==> src/rtl/rx_pause_ctrl_pkg.sv <==
// rtl/rx_pause_ctrl_pkg.sv - MAC Control PAUSE constants, parser states and byte helper
package rx_pause_ctrl_pkg;

    localparam logic [15:0] MAC_CTRL_ETHERTYPE = 16'h8808;
    localparam logic [15:0] PAUSE_OPCODE       = 16'h0001;
    localparam logic [47:0] PAUSE_MCAST_DA     = 48'h0180C2000001;

    typedef enum logic [1:0] {
        ST_HDR0   = 2'd0,
        ST_HDR1   = 2'd1,
        ST_QUANTA = 2'd2,
        ST_SKIP   = 2'd3
    } parse_state_t;

    // Byte n of a beat in wire order (byte 0 sits in the low lane).
    function automatic logic [7:0] beat_byte(input logic [63:0] data, input int unsigned n);
        return data[8*n +: 8];
    endfunction

endpackage

==> src/rtl/rx_pause_ctrl_if.sv <==
// rtl/rx_pause_ctrl_if.sv - decoded rx AXIS snoop bundle
interface rx_pause_ctrl_if;
    logic [63:0] axis_tdata;
    logic [7:0]  axis_tkeep;
    logic        axis_tvalid;
    logic        axis_tlast;
    logic        axis_tuser;

    modport master (output axis_tdata, axis_tkeep, axis_tvalid, axis_tlast, axis_tuser);
    modport slave  (input  axis_tdata, axis_tkeep, axis_tvalid, axis_tlast, axis_tuser);
endinterface

==> src/rtl/rx_pause_ctrl_pause_quanta_timer.sv <==
// rtl/rx_pause_ctrl_pause_quanta_timer.sv - pause quanta countdown with sub-quantum prescaler
module pause_quanta_timer #(
    parameter int QW = 16
) (
    input  logic          clk,
    input  logic          aresetn,
    input  logic          enable,
    input  logic          load,
    input  logic [QW-1:0] load_value,
    input  logic [7:0]    sub_quanta_count,
    output logic [QW-1:0] remaining,
    output logic          active
);

    logic [7:0] sub;
    logic [7:0] sub_last;

    // A prescale of 0 behaves like 1: every clock is one quantum.
    assign sub_last = (sub_quanta_count == 8'd0) ? 8'd0 : sub_quanta_count - 8'd1;

    always_ff @(posedge clk or negedge aresetn) begin
        if (!aresetn) begin
            remaining <= '0;
            sub       <= '0;
            active    <= 1'b0;
        end else if (!enable) begin
            remaining <= '0;
            sub       <= '0;
            active    <= 1'b0;
        end else if (load) begin
            remaining <= load_value;
            sub       <= '0;
            active    <= (load_value != '0);
        end else if (remaining != '0) begin
            if (sub == sub_last) begin
                sub       <= '0;
                remaining <= remaining - QW'(1);
                active    <= (remaining != QW'(1));
            end else begin
                sub <= sub + 8'd1;
            end
        end
    end

endmodule

==> src/rtl/rx_pause_ctrl.sv <==
// rtl/rx_pause_ctrl.sv - rx PAUSE frame detector and pause timer driver
module rx_pause_ctrl
    import rx_pause_ctrl_pkg::*;
#(
    parameter int C_CNT_WIDTH    = 32,
    parameter int C_QUANTA_WIDTH = 16
) (
    input  logic                      clk,
    input  logic                      aresetn,
    rx_pause_ctrl_if.slave            axis,
    input  logic                      cfg_rx_pause_enable,
    input  logic [47:0]               cfg_station_macaddr,
    input  logic [7:0]                cfg_sub_quanta_count,
    output logic                      rx_pause_active,
    output logic [C_QUANTA_WIDTH-1:0] pause_quanta_remaining,
    output logic [C_CNT_WIDTH-1:0]    pause_frames
);

    parse_state_t              state;
    logic                      match_da;
    logic                      candidate;
    logic [C_QUANTA_WIDTH-1:0] quanta_q;

    logic [47:0]               beat_da;
    logic                      da_hit;
    logic                      hdr_ok;
    logic [C_QUANTA_WIDTH-1:0] beat_quanta;
    logic [C_QUANTA_WIDTH-1:0] commit_quanta;
    logic                      commit;
    logic                      beat_last;

    wire unused_tkeep = ^axis.axis_tkeep;

    assign beat_da = {beat_byte(axis.axis_tdata, 0), beat_byte(axis.axis_tdata, 1),
                      beat_byte(axis.axis_tdata, 2), beat_byte(axis.axis_tdata, 3),
                      beat_byte(axis.axis_tdata, 4), beat_byte(axis.axis_tdata, 5)};
    assign da_hit  = (beat_da == PAUSE_MCAST_DA) || (beat_da == cfg_station_macaddr);

    // Beat 1 carries frame bytes 8..15: ethertype in lanes 4-5, opcode in lanes 6-7.
    assign hdr_ok = match_da
                 && ({beat_byte(axis.axis_tdata, 4), beat_byte(axis.axis_tdata, 5)} == MAC_CTRL_ETHERTYPE)
                 && ({beat_byte(axis.axis_tdata, 6), beat_byte(axis.axis_tdata, 7)} == PAUSE_OPCODE);

    assign beat_quanta = {beat_byte(axis.axis_tdata, 0), beat_byte(axis.axis_tdata, 1)};
    assign beat_last   = axis.axis_tvalid && axis.axis_tlast;

    // A 3-beat frame ends on the quanta beat itself, so use the live beat there.
    assign commit_quanta = (state == ST_QUANTA) ? beat_quanta : quanta_q;
    assign commit = beat_last && (candidate || (state == ST_QUANTA))
                 && axis.axis_tuser && cfg_rx_pause_enable;

    always_ff @(posedge clk or negedge aresetn) begin
        if (!aresetn) begin
            state        <= ST_HDR0;
            match_da     <= 1'b0;
            candidate    <= 1'b0;
            quanta_q     <= '0;
            pause_frames <= '0;
        end else begin
            if (commit) begin
                pause_frames <= pause_frames + C_CNT_WIDTH'(1);
            end
            if (axis.axis_tvalid) begin
                case (state)
                    ST_HDR0: begin
                        match_da <= da_hit;
                        state    <= axis.axis_tlast ? ST_HDR0 : ST_HDR1;
                    end
                    ST_HDR1: begin
                        if (axis.axis_tlast)  state <= ST_HDR0;
                        else if (hdr_ok)      state <= ST_QUANTA;
                        else                  state <= ST_SKIP;
                    end
                    ST_QUANTA: begin
                        quanta_q  <= beat_quanta;
                        candidate <= 1'b1;
                        state     <= axis.axis_tlast ? ST_HDR0 : ST_SKIP;
                    end
                    ST_SKIP: begin
                        if (axis.axis_tlast) state <= ST_HDR0;
                    end
                endcase
                if (axis.axis_tlast) begin
                    candidate <= 1'b0;
                end
            end
        end
    end

    pause_quanta_timer #(
        .QW (C_QUANTA_WIDTH)
    ) u_timer (
        .clk              (clk),
        .aresetn          (aresetn),
        .enable           (cfg_rx_pause_enable),
        .load             (commit),
        .load_value       (commit_quanta),
        .sub_quanta_count (cfg_sub_quanta_count),
        .remaining        (pause_quanta_remaining),
        .active           (rx_pause_active)
    );

endmodule
==> src/flat_wrapper.sv <==
// flat-port wrapper written by rule: the top's interface ports become plain ports
module rx_pause_ctrl_flat import rx_pause_ctrl_pkg::*;
#(
    parameter int C_CNT_WIDTH    = 32,
    parameter int C_QUANTA_WIDTH = 16
)
  (clk, aresetn, cfg_rx_pause_enable, cfg_station_macaddr, cfg_sub_quanta_count, rx_pause_active, pause_quanta_remaining, pause_frames, axis_axis_tdata, axis_axis_tkeep, axis_axis_tvalid, axis_axis_tlast, axis_axis_tuser);
  rx_pause_ctrl_if axis_i ();
  input  logic clk;
  input  logic aresetn;
  input  logic cfg_rx_pause_enable;
  input  logic [47:0] cfg_station_macaddr;
  input  logic [7:0] cfg_sub_quanta_count;
  output logic rx_pause_active;
  output logic [C_QUANTA_WIDTH-1:0] pause_quanta_remaining;
  output logic [C_CNT_WIDTH-1:0] pause_frames;
  input wire logic [$bits(axis_i.axis_tdata)-1:0] axis_axis_tdata;
  input wire logic [$bits(axis_i.axis_tkeep)-1:0] axis_axis_tkeep;
  input wire logic [$bits(axis_i.axis_tvalid)-1:0] axis_axis_tvalid;
  input wire logic [$bits(axis_i.axis_tlast)-1:0] axis_axis_tlast;
  input wire logic [$bits(axis_i.axis_tuser)-1:0] axis_axis_tuser;
  assign axis_i.axis_tdata = axis_axis_tdata;
  assign axis_i.axis_tkeep = axis_axis_tkeep;
  assign axis_i.axis_tvalid = axis_axis_tvalid;
  assign axis_i.axis_tlast = axis_axis_tlast;
  assign axis_i.axis_tuser = axis_axis_tuser;
  rx_pause_ctrl #(.C_CNT_WIDTH(C_CNT_WIDTH), .C_QUANTA_WIDTH(C_QUANTA_WIDTH)) u_core (.clk(clk), .aresetn(aresetn), .axis(axis_i), .cfg_rx_pause_enable(cfg_rx_pause_enable), .cfg_station_macaddr(cfg_station_macaddr), .cfg_sub_quanta_count(cfg_sub_quanta_count), .rx_pause_active(rx_pause_active), .pause_quanta_remaining(pause_quanta_remaining), .pause_frames(pause_frames));
endmodule
==> config.mk <==
export PLATFORM = ihp-sg13g2
export DESIGN_NAME = rx_pause_ctrl_flat
export DESIGN_NICKNAME = d
export VERILOG_FILES = /design/src/rtl/rx_pause_ctrl_pkg.sv /design/src/rtl/rx_pause_ctrl_if.sv /design/src/rtl/rx_pause_ctrl_pause_quanta_timer.sv /design/src/rtl/rx_pause_ctrl.sv /design/src/flat_wrapper.sv
export SDC_FILE = /design/constraint.sdc
export NUM_CORES = 1
export LEC_CHECK = 0
export ABC_AREA = 1
export BUFFER_PORTS_ARGS = -buffer_cell sg13g2_buf_2
export CAP_MARGIN = 25
export CORE_MARGIN = 24
export CORE_UTILIZATION = 35
export DETAILED_ROUTE_END_ITERATION = 12
export GPL_ROUTABILITY_DRIVEN = 0
export SYNTH_ARGS = -nofsm -noshare
export SYNTH_HDL_FRONTEND = slang
export SYNTH_SLANG_ARGS = --single-unit
==> constraint.sdc <==
create_clock -name clk -period 2.1 [get_ports clk]
set_clock_uncertainty 0.1 [all_clocks]
set_input_delay 0.525 -clock clk [delete_from_list [all_inputs] [get_ports clk]]
set_output_delay 0.525 -clock clk [all_outputs]
set_load 0.03 [all_outputs]
==> metrics.cfg, run 1 <==
[grt]
grt_pass1_wl_mm = 33.93
grt_max_degree = 17
first_global_vias = 5186
overflow = 0
gr-usage-all-layers_pct = 7.089
antenna_found_initial = 0

[worst_setup_path]
crit_type = input pin to register
reg2reg_slack_ns = 0.24
r2r_start = u_core.state[0]$_DFFE_PN0P_
reg2reg_depth = 13
endpoint_kind = register
reg2reg_to = u_core.pause_frames[24]$_DFFE_PN0P_
critPathMaxFanout = 8
cp_slowest_cell = nand4_1
worst_setup_path_start_kind = input pin
crit_family = simple AND/OR/NAND/NOR gates
crit_required_ns = 2.16
critPathArrivalTime_ns = 2.01
slowest_delay_ns = 0.17
path_cells = buf_2 > nor2_2 > nand3_1 > nor2_2 > nand2_1 > nor2_2 > nand2_2 > buf_1 > and3_1 > nor4_1 > nand4_1 > nand2_1 > nand2_2 > buf_2 > o21ai_1
path_common_cell = nor2_2
crit_buf_inv = 3

[sta]
relSlewSlack_pct = 89.11
tightest_slew_ns = 0.2732
fin_ws_ns = 0.1523
setup_viol = 0
slew_violations = 0
fin_crit_ns = 1.948
drv_fanout = 1
fin_crit_sh_pct = 92.75
finalHoldViolations = 0
fmax_ghz = 0.5134

[drt]
num_vias = 4757
dr_wl_metal3_mm = 11.43
drt-total-wl_mm = 22.26
first_pass_iters = 4
drt_iter0_markers = 187
vias_per_cell = 5.474
ant_nets = 0
drc = 0
drt-metal2-wl_mm = 10.54
route.metal4.wl_um = 277
wl_per_cell_um = 25.61

[placed_design]
port_buffers = 174
place_ws_ns = -0.1472
dp_hpwl_mm = 19.01

[floorplanning]
fp-row-count = 41
die-area_um2 = 42410
core_area_um2 = 24470
die_y_um = 205.9
start_util_pct = 35.67
ios = 183
die_w_um = 205.9
nWellTaps = 0

[hold_path]
hold_end = u_core.pause_frames[31]$_DFFE_PN0P_
worstHoldPathType = register to register
hold_depth = 1
worstHoldStart = u_core.pause_frames[31]$_DFFE_PN0P_

[cts]
htreeDepth = 4
clockBufferDepth = 2
cts-root-buf = buf_8
cts_tree = done
clk_latency_ns = 0.29
cts_buffers = 17
postCtsHoldBufs = 0
clkSinkCount = 77
clkSlewWorstSetupHoldPaths_ns = 0.03

[yosys]
synth_top_area_share_pct = 43.21
ys_seq_area_share_pct = 43.21
synth_cell_type_count = 32
avgSynthCellArea_um2 = 14.33
yosysWarnings = 1
syn-num-nets = 743
synthesis.instances = 609
synth_area_leaders = dfrbpq_1 43%, xor2_1 8.1%, nand2_1 6.9%, o21ai_1 6.0%, nor2_1 4.7%
synthFlopType = dfrbpq_1
ys_seq_elements = 77
netlist_area_um2 = 8729
yosysMostFrequentCell = nand2_1
synth_area_leader_cell = dfrbpq_1
yosys-top-cells-count = 83 x nand2_1, 77 x dfrbpq_1, 71 x inv_1

[final_layout]
n_antenna_cell = 0
nets = 1002
drive_gt1_share_pct = 24.86
fin_util_pct = 47.38
area_growth_pct = 32.84

[run]
maxCapViolations = 0

[power_and_ir_drop]
leakagePower_uw = 0.8681
power_density_nw_per_um2 = 448.3
vdd_drop_max_mv = 9.052

[status]
status = finished with violations
violations = fanout limit

==> area by class of cell <==
class,instances,area (µm²)
Clock inverter,3,16.33
Fill cell,1500,12880
Timing Repair Buffer,254,2212
Inverter,73,404.6
Clock buffer,17,749.3
Sequential cell,77,3772
Multi-Input combinational cell,445,4442
==> layout by cell type (no fill, tap or decap), drive strengths merged, types with 19 or more instances in the layout <==
cell type,n
nor2,58
nand2,88
xnor2,26
xor2,49
o21ai,58
buf,271
inv,76
dfrbpq,77
a21oi,36
nor4,30
nand3,19
nor3,22
==> how the worst max path moves through the flow <==
| stage | startpoint | end | slack, ns | cells after the start |
|---|---|---|---|---|
| 4_1_cts | cfg_sub_quanta_count[0] | u_core.u_timer.remaining[5]$_DFFE_PN0P_ | 0.15 | 17 |
| 2_1_floorplan | axis_axis_tvalid | u_core.pause_frames[24]$_DFFE_PN0P_ | -0.05 | 12 |
| 6_report | cfg_sub_quanta_count[0] | u_core.u_timer.remaining[6]$_DFFE_PN0P_ | 0.15 | 15 |
| 3_5_place_dp | cfg_sub_quanta_count[0] | u_core.u_timer.remaining[5]$_DFFE_PN0P_ | -0.15 | 17 |
| 3_3_place_gp | cfg_sub_quanta_count[0] | u_core.u_timer.remaining[5]$_DFFE_PN0P_ | -0.11 | 17 |
| 5_1_grt | cfg_sub_quanta_count[0] | u_core.u_timer.remaining[5]$_DFFE_PN0P_ | -0.003 | 17 |
==> metrics by stage <==
step	total power [µW]	instances	hold WS, ns	setup TNS (ns)	instance area (µm²)
floorplan	3153	609	0.1680	-0.1026	8740
global placement	3577	844	0.1713	-2.335	10780
detailed placement	3593	844	0.1722	-3.165	10780
CTS	5237	864	0.1807	0	11550
global route	5453	869	0.1954	-0.003352	11600
finish	5198	869	0.1768	0	11600
==> where the power goes <==
group          internal [µW]  total, µW  switching, µW
Sequential              2330       2470            142
Combinational            451       1110            660
Clock                   1140       1620            474
==> sequential cells by signal (all words and copies together), names as in the netlist <==
signal	count
u_core.match_da	1
u_core.state	2
u_core.u_timer.remaining	16
u_core.u_timer.active	1
u_core.pause_frames	32
u_core.quanta_q	16
u_core.candidate	1
u_core.u_timer.sub	8
==> repair_timing <==
action | in CTS | in global routing
endpoints found under the setup margin | 0 | 21
setup buffers | 0 | 5
gates resized for setup | 0 | 3
==> kinds of logic after synthesis <==
logic type,Yosys count,share of synthesized area [%]
AND/OR/NAND/NOR,263,26.38
XOR/XNOR,75,12.47
buffers and inverters,87,6.153
AO/OA/AOI/OAI,107,11.79
flip-flops,77,43.21
==> layer usage <==
metal / GRT usage [%] / vias to the layer above / share of wire [%]
Metal5: 0 / - / 0
Metal2: 15.51 / 2092 / 47
Metal4: 0 / 0 / 1.2
Metal3: 13.04 / 45 / 51
Metal1: - / 2620 / -
No activity file was read; power rests on OpenSTA's default activity.
==> run 2: changes to the inputs <==
--- a/config.mk
+++ b/config.mk
@@ -5,13 +5,14 @@
 export SDC_FILE = /design/constraint.sdc
 export NUM_CORES = 1
 export LEC_CHECK = 0
-export ABC_AREA = 1
 export BUFFER_PORTS_ARGS = -buffer_cell sg13g2_buf_2
 export CAP_MARGIN = 25
 export CORE_MARGIN = 24
 export CORE_UTILIZATION = 35
 export DETAILED_ROUTE_END_ITERATION = 12
 export GPL_ROUTABILITY_DRIVEN = 0
+export HOLD_SLACK_MARGIN = 0.12
 export SYNTH_ARGS = -nofsm -noshare
 export SYNTH_HDL_FRONTEND = slang
+export SYNTH_HIERARCHICAL = 1
 export SYNTH_SLANG_ARGS = --single-unit
==> run 2 against run 1 <==
The run still ends with fanout limit unresolved. Utilization fell by 0.20 points. Flip-flop and latch count did not move. Critical endpoint is now u_core/u_timer/remaining[9]$_DFFE_PN0P_. Hold slack improved by 0.012 ns. Setup slack improved by 0.10 ns. Wire length rose by 8.3%. Sequential power rose by 2%. Critical path depth fell by 5. Sequential share of layout area fell by 0.35 points. Clock power barely moved.
==> metrics.cfg, run 2 <==
[floorplanning]
ios = 183  ; unchanged
die_w_um = 208.7  ; was 205.9 µm
fp-row-count = 41  ; unchanged
nWellTaps = 0  ; unchanged
core_area_um2 = 24850  ; was 24470 µm²
start_util_pct = 36.38  ; was 35.67%
die-area_um2 = 43560  ; was 42410 µm²
die_y_um = 208.7  ; was 205.9 µm

[run]
maxCapViolations = 0  ; unchanged

[sta]
finalHoldViolations = 0  ; unchanged
relSlewSlack_pct = 83.47  ; was 89.11%
fin_crit_ns = 1.847  ; was 1.948 ns
slew_violations = 0  ; unchanged
hold_slack_ns = 0.1886  ; was 0.1768 ns
grt_setup_unrepaired = false
fin_crit_sh_pct = 87.97  ; was 92.75%
tightest_slew_ns = 0.4144  ; was 0.2732 ns
drv_fanout = 1  ; unchanged
setup_viol = 0  ; unchanged
tns_ns = 0  ; unchanged
fmax_ghz = 0.5413  ; was 0.5134 GHz

[power_and_ir_drop]
p_seq_share_pct = 46.2  ; was 47.5%
power_density_nw_per_um2 = 466.6  ; was 448.3 nW/µm²
clockPowerShare_pct = 29.6  ; was 31.1%
p_int_uw = 4072  ; was 3922 µW
vdd_drop_max_mv = 9.871  ; was 9.052 mV
p_sw_uw = 1396  ; was 1276 µW
power_uw = 5469  ; was 5198 µW
p_sw_share_pct = 25.53  ; was 24.54%
combPwrFrac_pct = 24.2  ; was 21.4%
leakagePower_uw = 0.8967  ; was 0.8681 µW

[final_layout]
reg.largest.list = u_core/pause_frames x32, u_core/quanta_q x16, u_core/u_timer/remaining x16  ; was u_core.pause_frames x32, u_core.quanta_q x16, u_core.u_timer.remaining x16
largest-register = u_core/pause_frames  ; was u_core.pause_frames
drive_gt1_share_pct = 26.13  ; was 24.86%
fin_cells = 796  ; was 869
n_antenna_cell = 0  ; unchanged
nets = 929  ; was 1002
mostFrequentLayoutCells = 183 x buf_2, 77 x dfrbpq_1, 73 x xnor2_1, 52 x buf_1, 43 x nand2_1  ; was 176 x buf_2, 80 x nand2_1, 77 x dfrbpq_1, 75 x buf_1, 74 x inv_1
fillers = 1464  ; was 1500
area_growth_pct = 29.69  ; was 32.84%
largest_register_ff_count = 32  ; unchanged
layout_commonest_cell = buf_2  ; unchanged

[yosys]
yosys-top-cells-count = 77 x dfrbpq_1, 73 x xnor2_1, 43 x nand2_1  ; was 83 x nand2_1, 77 x dfrbpq_1, 71 x inv_1
synth_cell_type_count = 33  ; was 32
avgSynthCellArea_um2 = 16.29  ; was 14.33 µm²
syn-num-nets = 689  ; was 743
synth_top_area_share_pct = 41.73  ; was 43.21%
synthesis.instances = 555  ; was 609
synthFlopType = dfrbpq_1  ; unchanged
synth_area_leaders = dfrbpq_1 42%, xnor2_1 12%, mux2_1 5.8%, o21ai_1 4.2%, nand4_1 4.1%  ; was dfrbpq_1 43%, xor2_1 8.1%, nand2_1 6.9%, o21ai_1 6.0%, nor2_1 4.7%
synth_area_leader_cell = dfrbpq_1  ; unchanged
ys_seq_area_share_pct = 41.73  ; was 43.21%
ys_seq_elements = 77  ; unchanged
yosysMostFrequentCell = dfrbpq_1  ; was nand2_1
yosysWarnings = 5  ; was 1
netlist_area_um2 = 9039  ; was 8729 µm²

[grt]
grt_pass1_wl_mm = 36.60  ; was 33.93 mm
antenna_found_initial = 0  ; unchanged
first_global_vias = 5363  ; was 5186
grt_max_degree = 17  ; unchanged
overflow = 0  ; unchanged
gr-usage-all-layers_pct = 7.483  ; was 7.089%

[drt]
drt-total-wl_mm = 24.11  ; was 22.26 mm
vias_per_cell = 6.291  ; was 5.474
drt_iter0_markers = 268  ; was 187
first_pass_iters = 4  ; unchanged
ant_nets = 0  ; unchanged
num_vias = 5008  ; was 4757
route.metal4.wl_um = 531  ; was 277 µm
dr_wl_metal3_mm = 11.10  ; was 11.43 mm
drt-metal2-wl_mm = 12.48  ; was 10.54 mm
wl_per_cell_um = 30.28  ; was 25.61 µm
drc = 0  ; unchanged

[hold_path]
worstHoldPathType = register to register  ; unchanged
worstHoldStart = u_core/quanta_q[4]$_DFFE_PN0P_  ; was u_core.pause_frames[31]$_DFFE_PN0P_

[cts]
post-cts-setup-buffers = 0  ; unchanged
ctsResizeCount = 0  ; unchanged
cts_tree = done  ; unchanged
cts-root-buf = buf_8  ; unchanged
postCtsHoldBufs = 0  ; unchanged
clkSinkCount = 77  ; unchanged
htreeDepth = 4  ; unchanged
cts_buffers = 17  ; unchanged
clockBufferDepth = 2  ; unchanged
clk_latency_ns = 0.29  ; about the same
clkSlewWorstSetupHoldPaths_ns = 0.03  ; about the same

[placed_design]
port_buffers = 174  ; unchanged
dp_hpwl_mm = 20.49  ; was 19.01 mm
dp.cells = 776  ; was 844

[worst_setup_path]
r2r_start = u_core/state[0]$_DFFE_PN0P_  ; was u_core.state[0]$_DFFE_PN0P_
critPathMaxFanout = 8  ; unchanged
crit_type = input pin to register  ; unchanged
crit_required_ns = 2.17  ; was 2.16 ns
endpoint_kind = register  ; unchanged
worst_setup_path_start_kind = input pin  ; unchanged
crit_start = cfg_sub_quanta_count[3]  ; was cfg_sub_quanta_count[0]
critPathArrivalTime_ns = 1.92  ; was 2.01 ns

[status]
status = finished with violations  ; unchanged
violations = fanout limit  ; unchanged

[run 2: critical path, stage by stage]
cell and delay [ns]:
buf_2 0.07, nor4_2 0.26, and2_1 0.19, o21ai_1 0.07
a221oi_1 0.18, buf_2 0.14, nand3_1 0.13, a21oi_2 0.15
buf_4 0.15, o21ai_1 0.06
[run 2: metrics by stage]
step	worst slack [ns]	utilization, %	instance area [µm²]
final	0.2526	47.18	11720
after global routing	0.08013	47.18	11720
after CTS	0.2806	47.18	11720
after detailed placement	-0.02373	44.10	10960
after global placement	0.01094	44.10	10960
after floorplan	-0.01785	-	9039
[run 2: layer usage]
layer / up-vias / global-route usage [%] / share of wire [%]
Metal4: 0 / 0.1435 / 2.2
Metal1: 2557 / - / -
Metal5: - / 0 / 0
Metal2: 2333 / 17.84 / 52
Metal3: 118 / 12.51 / 46
[run 2: worst paths after layout]
path / end / slack [ns] / depth (start not counted)
max: u_core/u_timer/remaining[9]$_DFFE_PN0P_ / 0.25 / 10
min: u_core/quanta_q[4]$_DFFE_PN0P_ / 0.19 / 2
max reg2reg: u_core/u_timer/remaining[6]$_DFFE_PN0P_ / 0.28 / 11
min reg2reg: u_core/quanta_q[4]$_DFFE_PN0P_ / 0.19 / 2
max in group asynchronous: u_core/quanta_q[6]$_DFFE_PN0P_ / 1.01 / 3
min in group asynchronous: u_core/pause_frames[25]$_DFFE_PN0P_ / 0.36 / 1
[run 2: layout make-up]
type / instances / area [µm²] / share of cell area (%)
inverter: 30 / 165.1 / 1.408
clock buffer: 17 / 749.3 / 6.392
sequential: 77 / 3772 / 32.18
clock inverter: 3 / 16.33 / 0.1393
multi-input combinational: 432 / 4944 / 42.18
timing repair buffer: 237 / 2076 / 17.71
[run 2: logic make-up (layout without fill, tap and decap cells)]
logic type	after synthesis	in the layout	synth area share, %
simple gates	226	226	24.45
mux	30	30	6.042
flops	77	77	41.73
xor+xnor	92	92	14.77
compound gates	84	84	9.428
buf+inv	46	287	3.573
[run 2: power groups by stage]
| stage | clock, µW | combinational, µW | sequential, µW |
|---|---|---|---|
| final | 1620 | 1320 | 2530 |
| after global routing | 1710 | 1470 | 2560 |
| after CTS | 1660 | 1320 | 2530 |
| after detailed placement | 0 | 1310 | 2550 |
| after global placement | 0 | 1290 | 2540 |
| after floorplan | 0 | 735 | 2620 |
==> run 3: changes to the inputs <==
--- a/config.mk
+++ b/config.mk
@@ -7,11 +7,14 @@
 export LEC_CHECK = 0
 export BUFFER_PORTS_ARGS = -buffer_cell sg13g2_buf_2
 export CAP_MARGIN = 25
+export CELL_PAD_IN_SITES_DETAIL_PLACEMENT = 0
+export CELL_PAD_IN_SITES_GLOBAL_PLACEMENT = 2
 export CORE_MARGIN = 24
-export CORE_UTILIZATION = 35
+export CORE_UTILIZATION = 33
 export DETAILED_ROUTE_END_ITERATION = 12
 export GPL_ROUTABILITY_DRIVEN = 0
 export HOLD_SLACK_MARGIN = 0.12
+export PLACE_DENSITY_LB_ADDON = 0.1
 export SYNTH_ARGS = -nofsm -noshare
 export SYNTH_HDL_FRONTEND = slang
 export SYNTH_HIERARCHICAL = 1
==> constraint.sdc (replaced) <==
create_clock -name clk -period 1.9 [get_ports clk]
set_clock_uncertainty 0.1 [all_clocks]
set_input_delay 0.475 -clock clk [delete_from_list [all_inputs] [get_ports clk]]
set_output_delay 0.475 -clock clk [all_outputs]
set_load 0.03 [all_outputs]
==> run 3 against run 2 <==
The flow still finishes with violations (fanout limit). Power up 12%. Sequential share of layout area shrank 0.82 points. Critical path type unchanged. Count of clock-buffer cells in the layout did not move. Largest power group unchanged.
==> metrics.cfg, run 3 (same netlist as run 2, synthesis figures left out) <==
[status]
status = finished with violations  ; unchanged
violations = fanout limit  ; unchanged

[worst_setup_path]
reg2reg_slack_ns = 0.19  ; was 0.28 ns
crit_type = input pin to register  ; unchanged
critPathMaxFanout = 4  ; was 8
crit_required_ns = 1.97  ; was 2.17 ns
crit_family = simple AND/OR/NAND/NOR gates  ; unchanged
crit_buf_inv = 3  ; unchanged
cp_slowest_cell = a21o_1  ; was nor4_2
path_cells = buf_2 > nand4_1 > a21o_1 > inv_2 > nand2b_1 > nor2_1 > and2_1 > a221oi_1 > buf_1 > nand4_1 > xor2_1 > a21oi_1  ; was buf_2 > nor4_2 > and2_1 > o21ai_1 > a221oi_1 > buf_2 > nand3_1 > a21oi_2 > buf_4 > o21ai_1
critPathArrivalTime_ns = 1.83  ; was 1.92 ns
endpoint_kind = register  ; unchanged
slowest_delay_ns = 0.16  ; was 0.26 ns
path_common_cell = nand4_1
worst_setup_path_start_kind = input pin  ; unchanged

[sta]
relSlewSlack_pct = 85.05  ; was 83.47%
setup_viol = 0  ; unchanged
grt_setup_unrepaired = false  ; unchanged
fin_ws_ns = 0.1338  ; was 0.2526 ns
finalHoldViolations = 0  ; unchanged
drv_fanout = 1  ; unchanged
fin_crit_ns = 1.766
fmax_ghz = 0.5662
fin_crit_sh_pct = 92.96
tightest_slew_ns = 0.3748  ; was 0.4144 ns
slew_violations = 0  ; unchanged
hold_slack_ns = 0.1779  ; was 0.1886 ns

[floorplanning]
die_w_um = 213.5  ; was 208.7 µm
nWellTaps = 0  ; unchanged
die_y_um = 213.5  ; was 208.7 µm
start_util_pct = 33.68  ; was 36.38%
core_area_um2 = 26840  ; was 24850 µm²
ios = 183  ; unchanged
die-area_um2 = 45580  ; was 43560 µm²
fp-row-count = 43  ; was 41

[final_layout]
n_antenna_cell = 0  ; unchanged
fin_area_um2 = 12030  ; was 11720 µm²
multi_input_comb_area_um2 = 4971  ; was 4944 µm²
fillers = 1667  ; was 1464
seq_area_um2 = 3772  ; unchanged
reg.largest.list = u_core/pause_frames x32, u_core/quanta_q x16, u_core/u_timer/remaining x16  ; unchanged
largest-register = u_core/pause_frames  ; unchanged
layout_commonest_cell = buf_2  ; unchanged
drive_gt1_share_pct = 26.75  ; was 26.13%
nets = 963  ; was 929
largest_register_ff_count = 32  ; unchanged
fin_util_pct = 44.81  ; was 47.18%
mostFrequentLayoutCells = 187 x buf_2, 80 x buf_1, 77 x dfrbpq_1, 73 x xnor2_1, 43 x nand2_1  ; was 183 x buf_2, 77 x dfrbpq_1, 73 x xnor2_1, 52 x buf_1, 43 x nand2_1
area_growth_pct = 33.06  ; was 29.69%

[cts]
clkSinkCount = 77  ; unchanged
cts_buffers = 17  ; unchanged
postCtsHoldBufs = 0  ; unchanged
clk_latency_ns = 0.30  ; was 0.29 ns
cts_tree = done  ; unchanged
clkSlewWorstSetupHoldPaths_ns = 0.03  ; about the same
htreeDepth = 4  ; unchanged
clockBufferDepth = 2  ; unchanged
cts-root-buf = buf_8  ; unchanged

[placed_design]
port_buffers = 174  ; unchanged
dp_hpwl_mm = 21.97  ; was 20.49 mm
dpl_cell_area_um2 = 11240  ; was 10960 µm²
place_ws_ns = -0.2038  ; was -0.02373 ns

[drt]
num_vias = 5010  ; was 5008
first_pass_iters = 4  ; unchanged
vias_per_cell = 6.036  ; was 6.291
drc = 0  ; unchanged
ant_nets = 0  ; unchanged
drt-total-wl_mm = 25.70  ; was 24.11 mm
drt_iter0_markers = 237  ; was 268
wl_per_cell_um = 30.96  ; was 30.28 µm

[power_and_ir_drop]
power_density_nw_per_um2 = 508.6  ; was 466.6 nW/µm²
power_uw = 6118  ; was 5469 µW
combPwrFrac_pct = 24.8  ; was 24.2%
clockPowerShare_pct = 29.4  ; was 29.6%
p_sw_uw = 1571  ; was 1396 µW
p_seq_share_pct = 45.8  ; was 46.2%
vdd_drop_max_mv = 6.615  ; was 9.871 mV
p_int_uw = 4545  ; was 4072 µW
leakagePower_uw = 0.9899  ; was 0.8967 µW
p_sw_share_pct = 25.69  ; was 25.53%

[grt]
overflow = 0  ; unchanged
antenna_found_initial = 0  ; unchanged
gr-usage-all-layers_pct = 7.591  ; was 7.483%
first_global_vias = 5440  ; was 5363
grt_pass1_wl_mm = 38.34  ; was 36.60 mm
grt_max_degree = 17  ; unchanged

[hold_path]
worstHoldPathType = register to register  ; unchanged

[run]
maxCapViolations = 0  ; unchanged

run 3: changes by cell type in the layout (fill, tap and decap cells not counted), sizes merged:
| cell | change |
|---|---|
| buf | +34 |
run 3: worst paths after layout:
kind / start / endpoint / cells past startpoint
hold / removal: u_core/pause_frames[31]$_DFFE_PN0P_ / u_core/pause_frames[31]$_DFFE_PN0P_ / 1
setup / recovery: cfg_rx_pause_enable / u_core/u_timer/remaining[6]$_DFFE_PN0P_ / 12
hold reg to reg: u_core/pause_frames[31]$_DFFE_PN0P_ / u_core/pause_frames[31]$_DFFE_PN0P_ / 1
setup reg to reg: u_core/state[0]$_DFFE_PN0P_ / u_core/u_timer/remaining[6]$_DFFE_PN0P_ / 11
min in group asynchronous: aresetn / u_core/pause_frames[12]$_DFFE_PN0P_ / 1
max in group asynchronous: aresetn / u_core/u_timer/remaining[10]$_DFFE_PN0P_ / 3
run 3: final cells by class:
cell class | instances | area share, %
multi-input combinational | 432 | 41.33
sequential | 77 | 31.36
timing repair buffer | 271 | 19.57
clock buffer | 17 | 6.230
inverter | 30 | 1.373
clock inverter | 3 | 0.1358
run 3: worst register-to-register path: cells and delay by family, from the launching register on:
kind            cells  stage delay [ns]
buf+inv             2             0.18
flops               1             0.21
simple gates        5             0.59
xor+xnor            1             0.14
compound gates      3             0.38
run 3: repair_timing:
item | 4_1_cts | 5_1_grt
gates resized for setup | 0 | 1
setup endpoints to repair | 0 | 3
setup buffers | 0 | 2
run 3: power by group through the flow:
stage	sequential [µW]	combinational, µW	clock [µW]
floorplan	2900	828	0
global placement	2820	1510	0
detailed placement	2830	1520	0
CTS	2810	1530	1840
global route	2840	1680	1900
finish	2800	1520	1800
run 3: per-layer routing:
metal | up-vias | GRT usage [%] | wire length (µm)
Metal5 | - | 0 | 17
Metal4 | 4 | 0 | 328
Metal2 | 2314 | 18.40 | 13610
Metal1 | 2621 | - | -
Metal3 | 71 | 12.59 | 11750
run 3: metrics by stage:
stage | std cells | TNS (ns)
6_report | 830 | 0
5_1_grt | 830 | 0
3_3_place_gp | 808 | -3.021
3_5_place_dp | 808 | -3.229
2_1_floorplan | 555 | -1.649
4_1_cts | 828 | 0
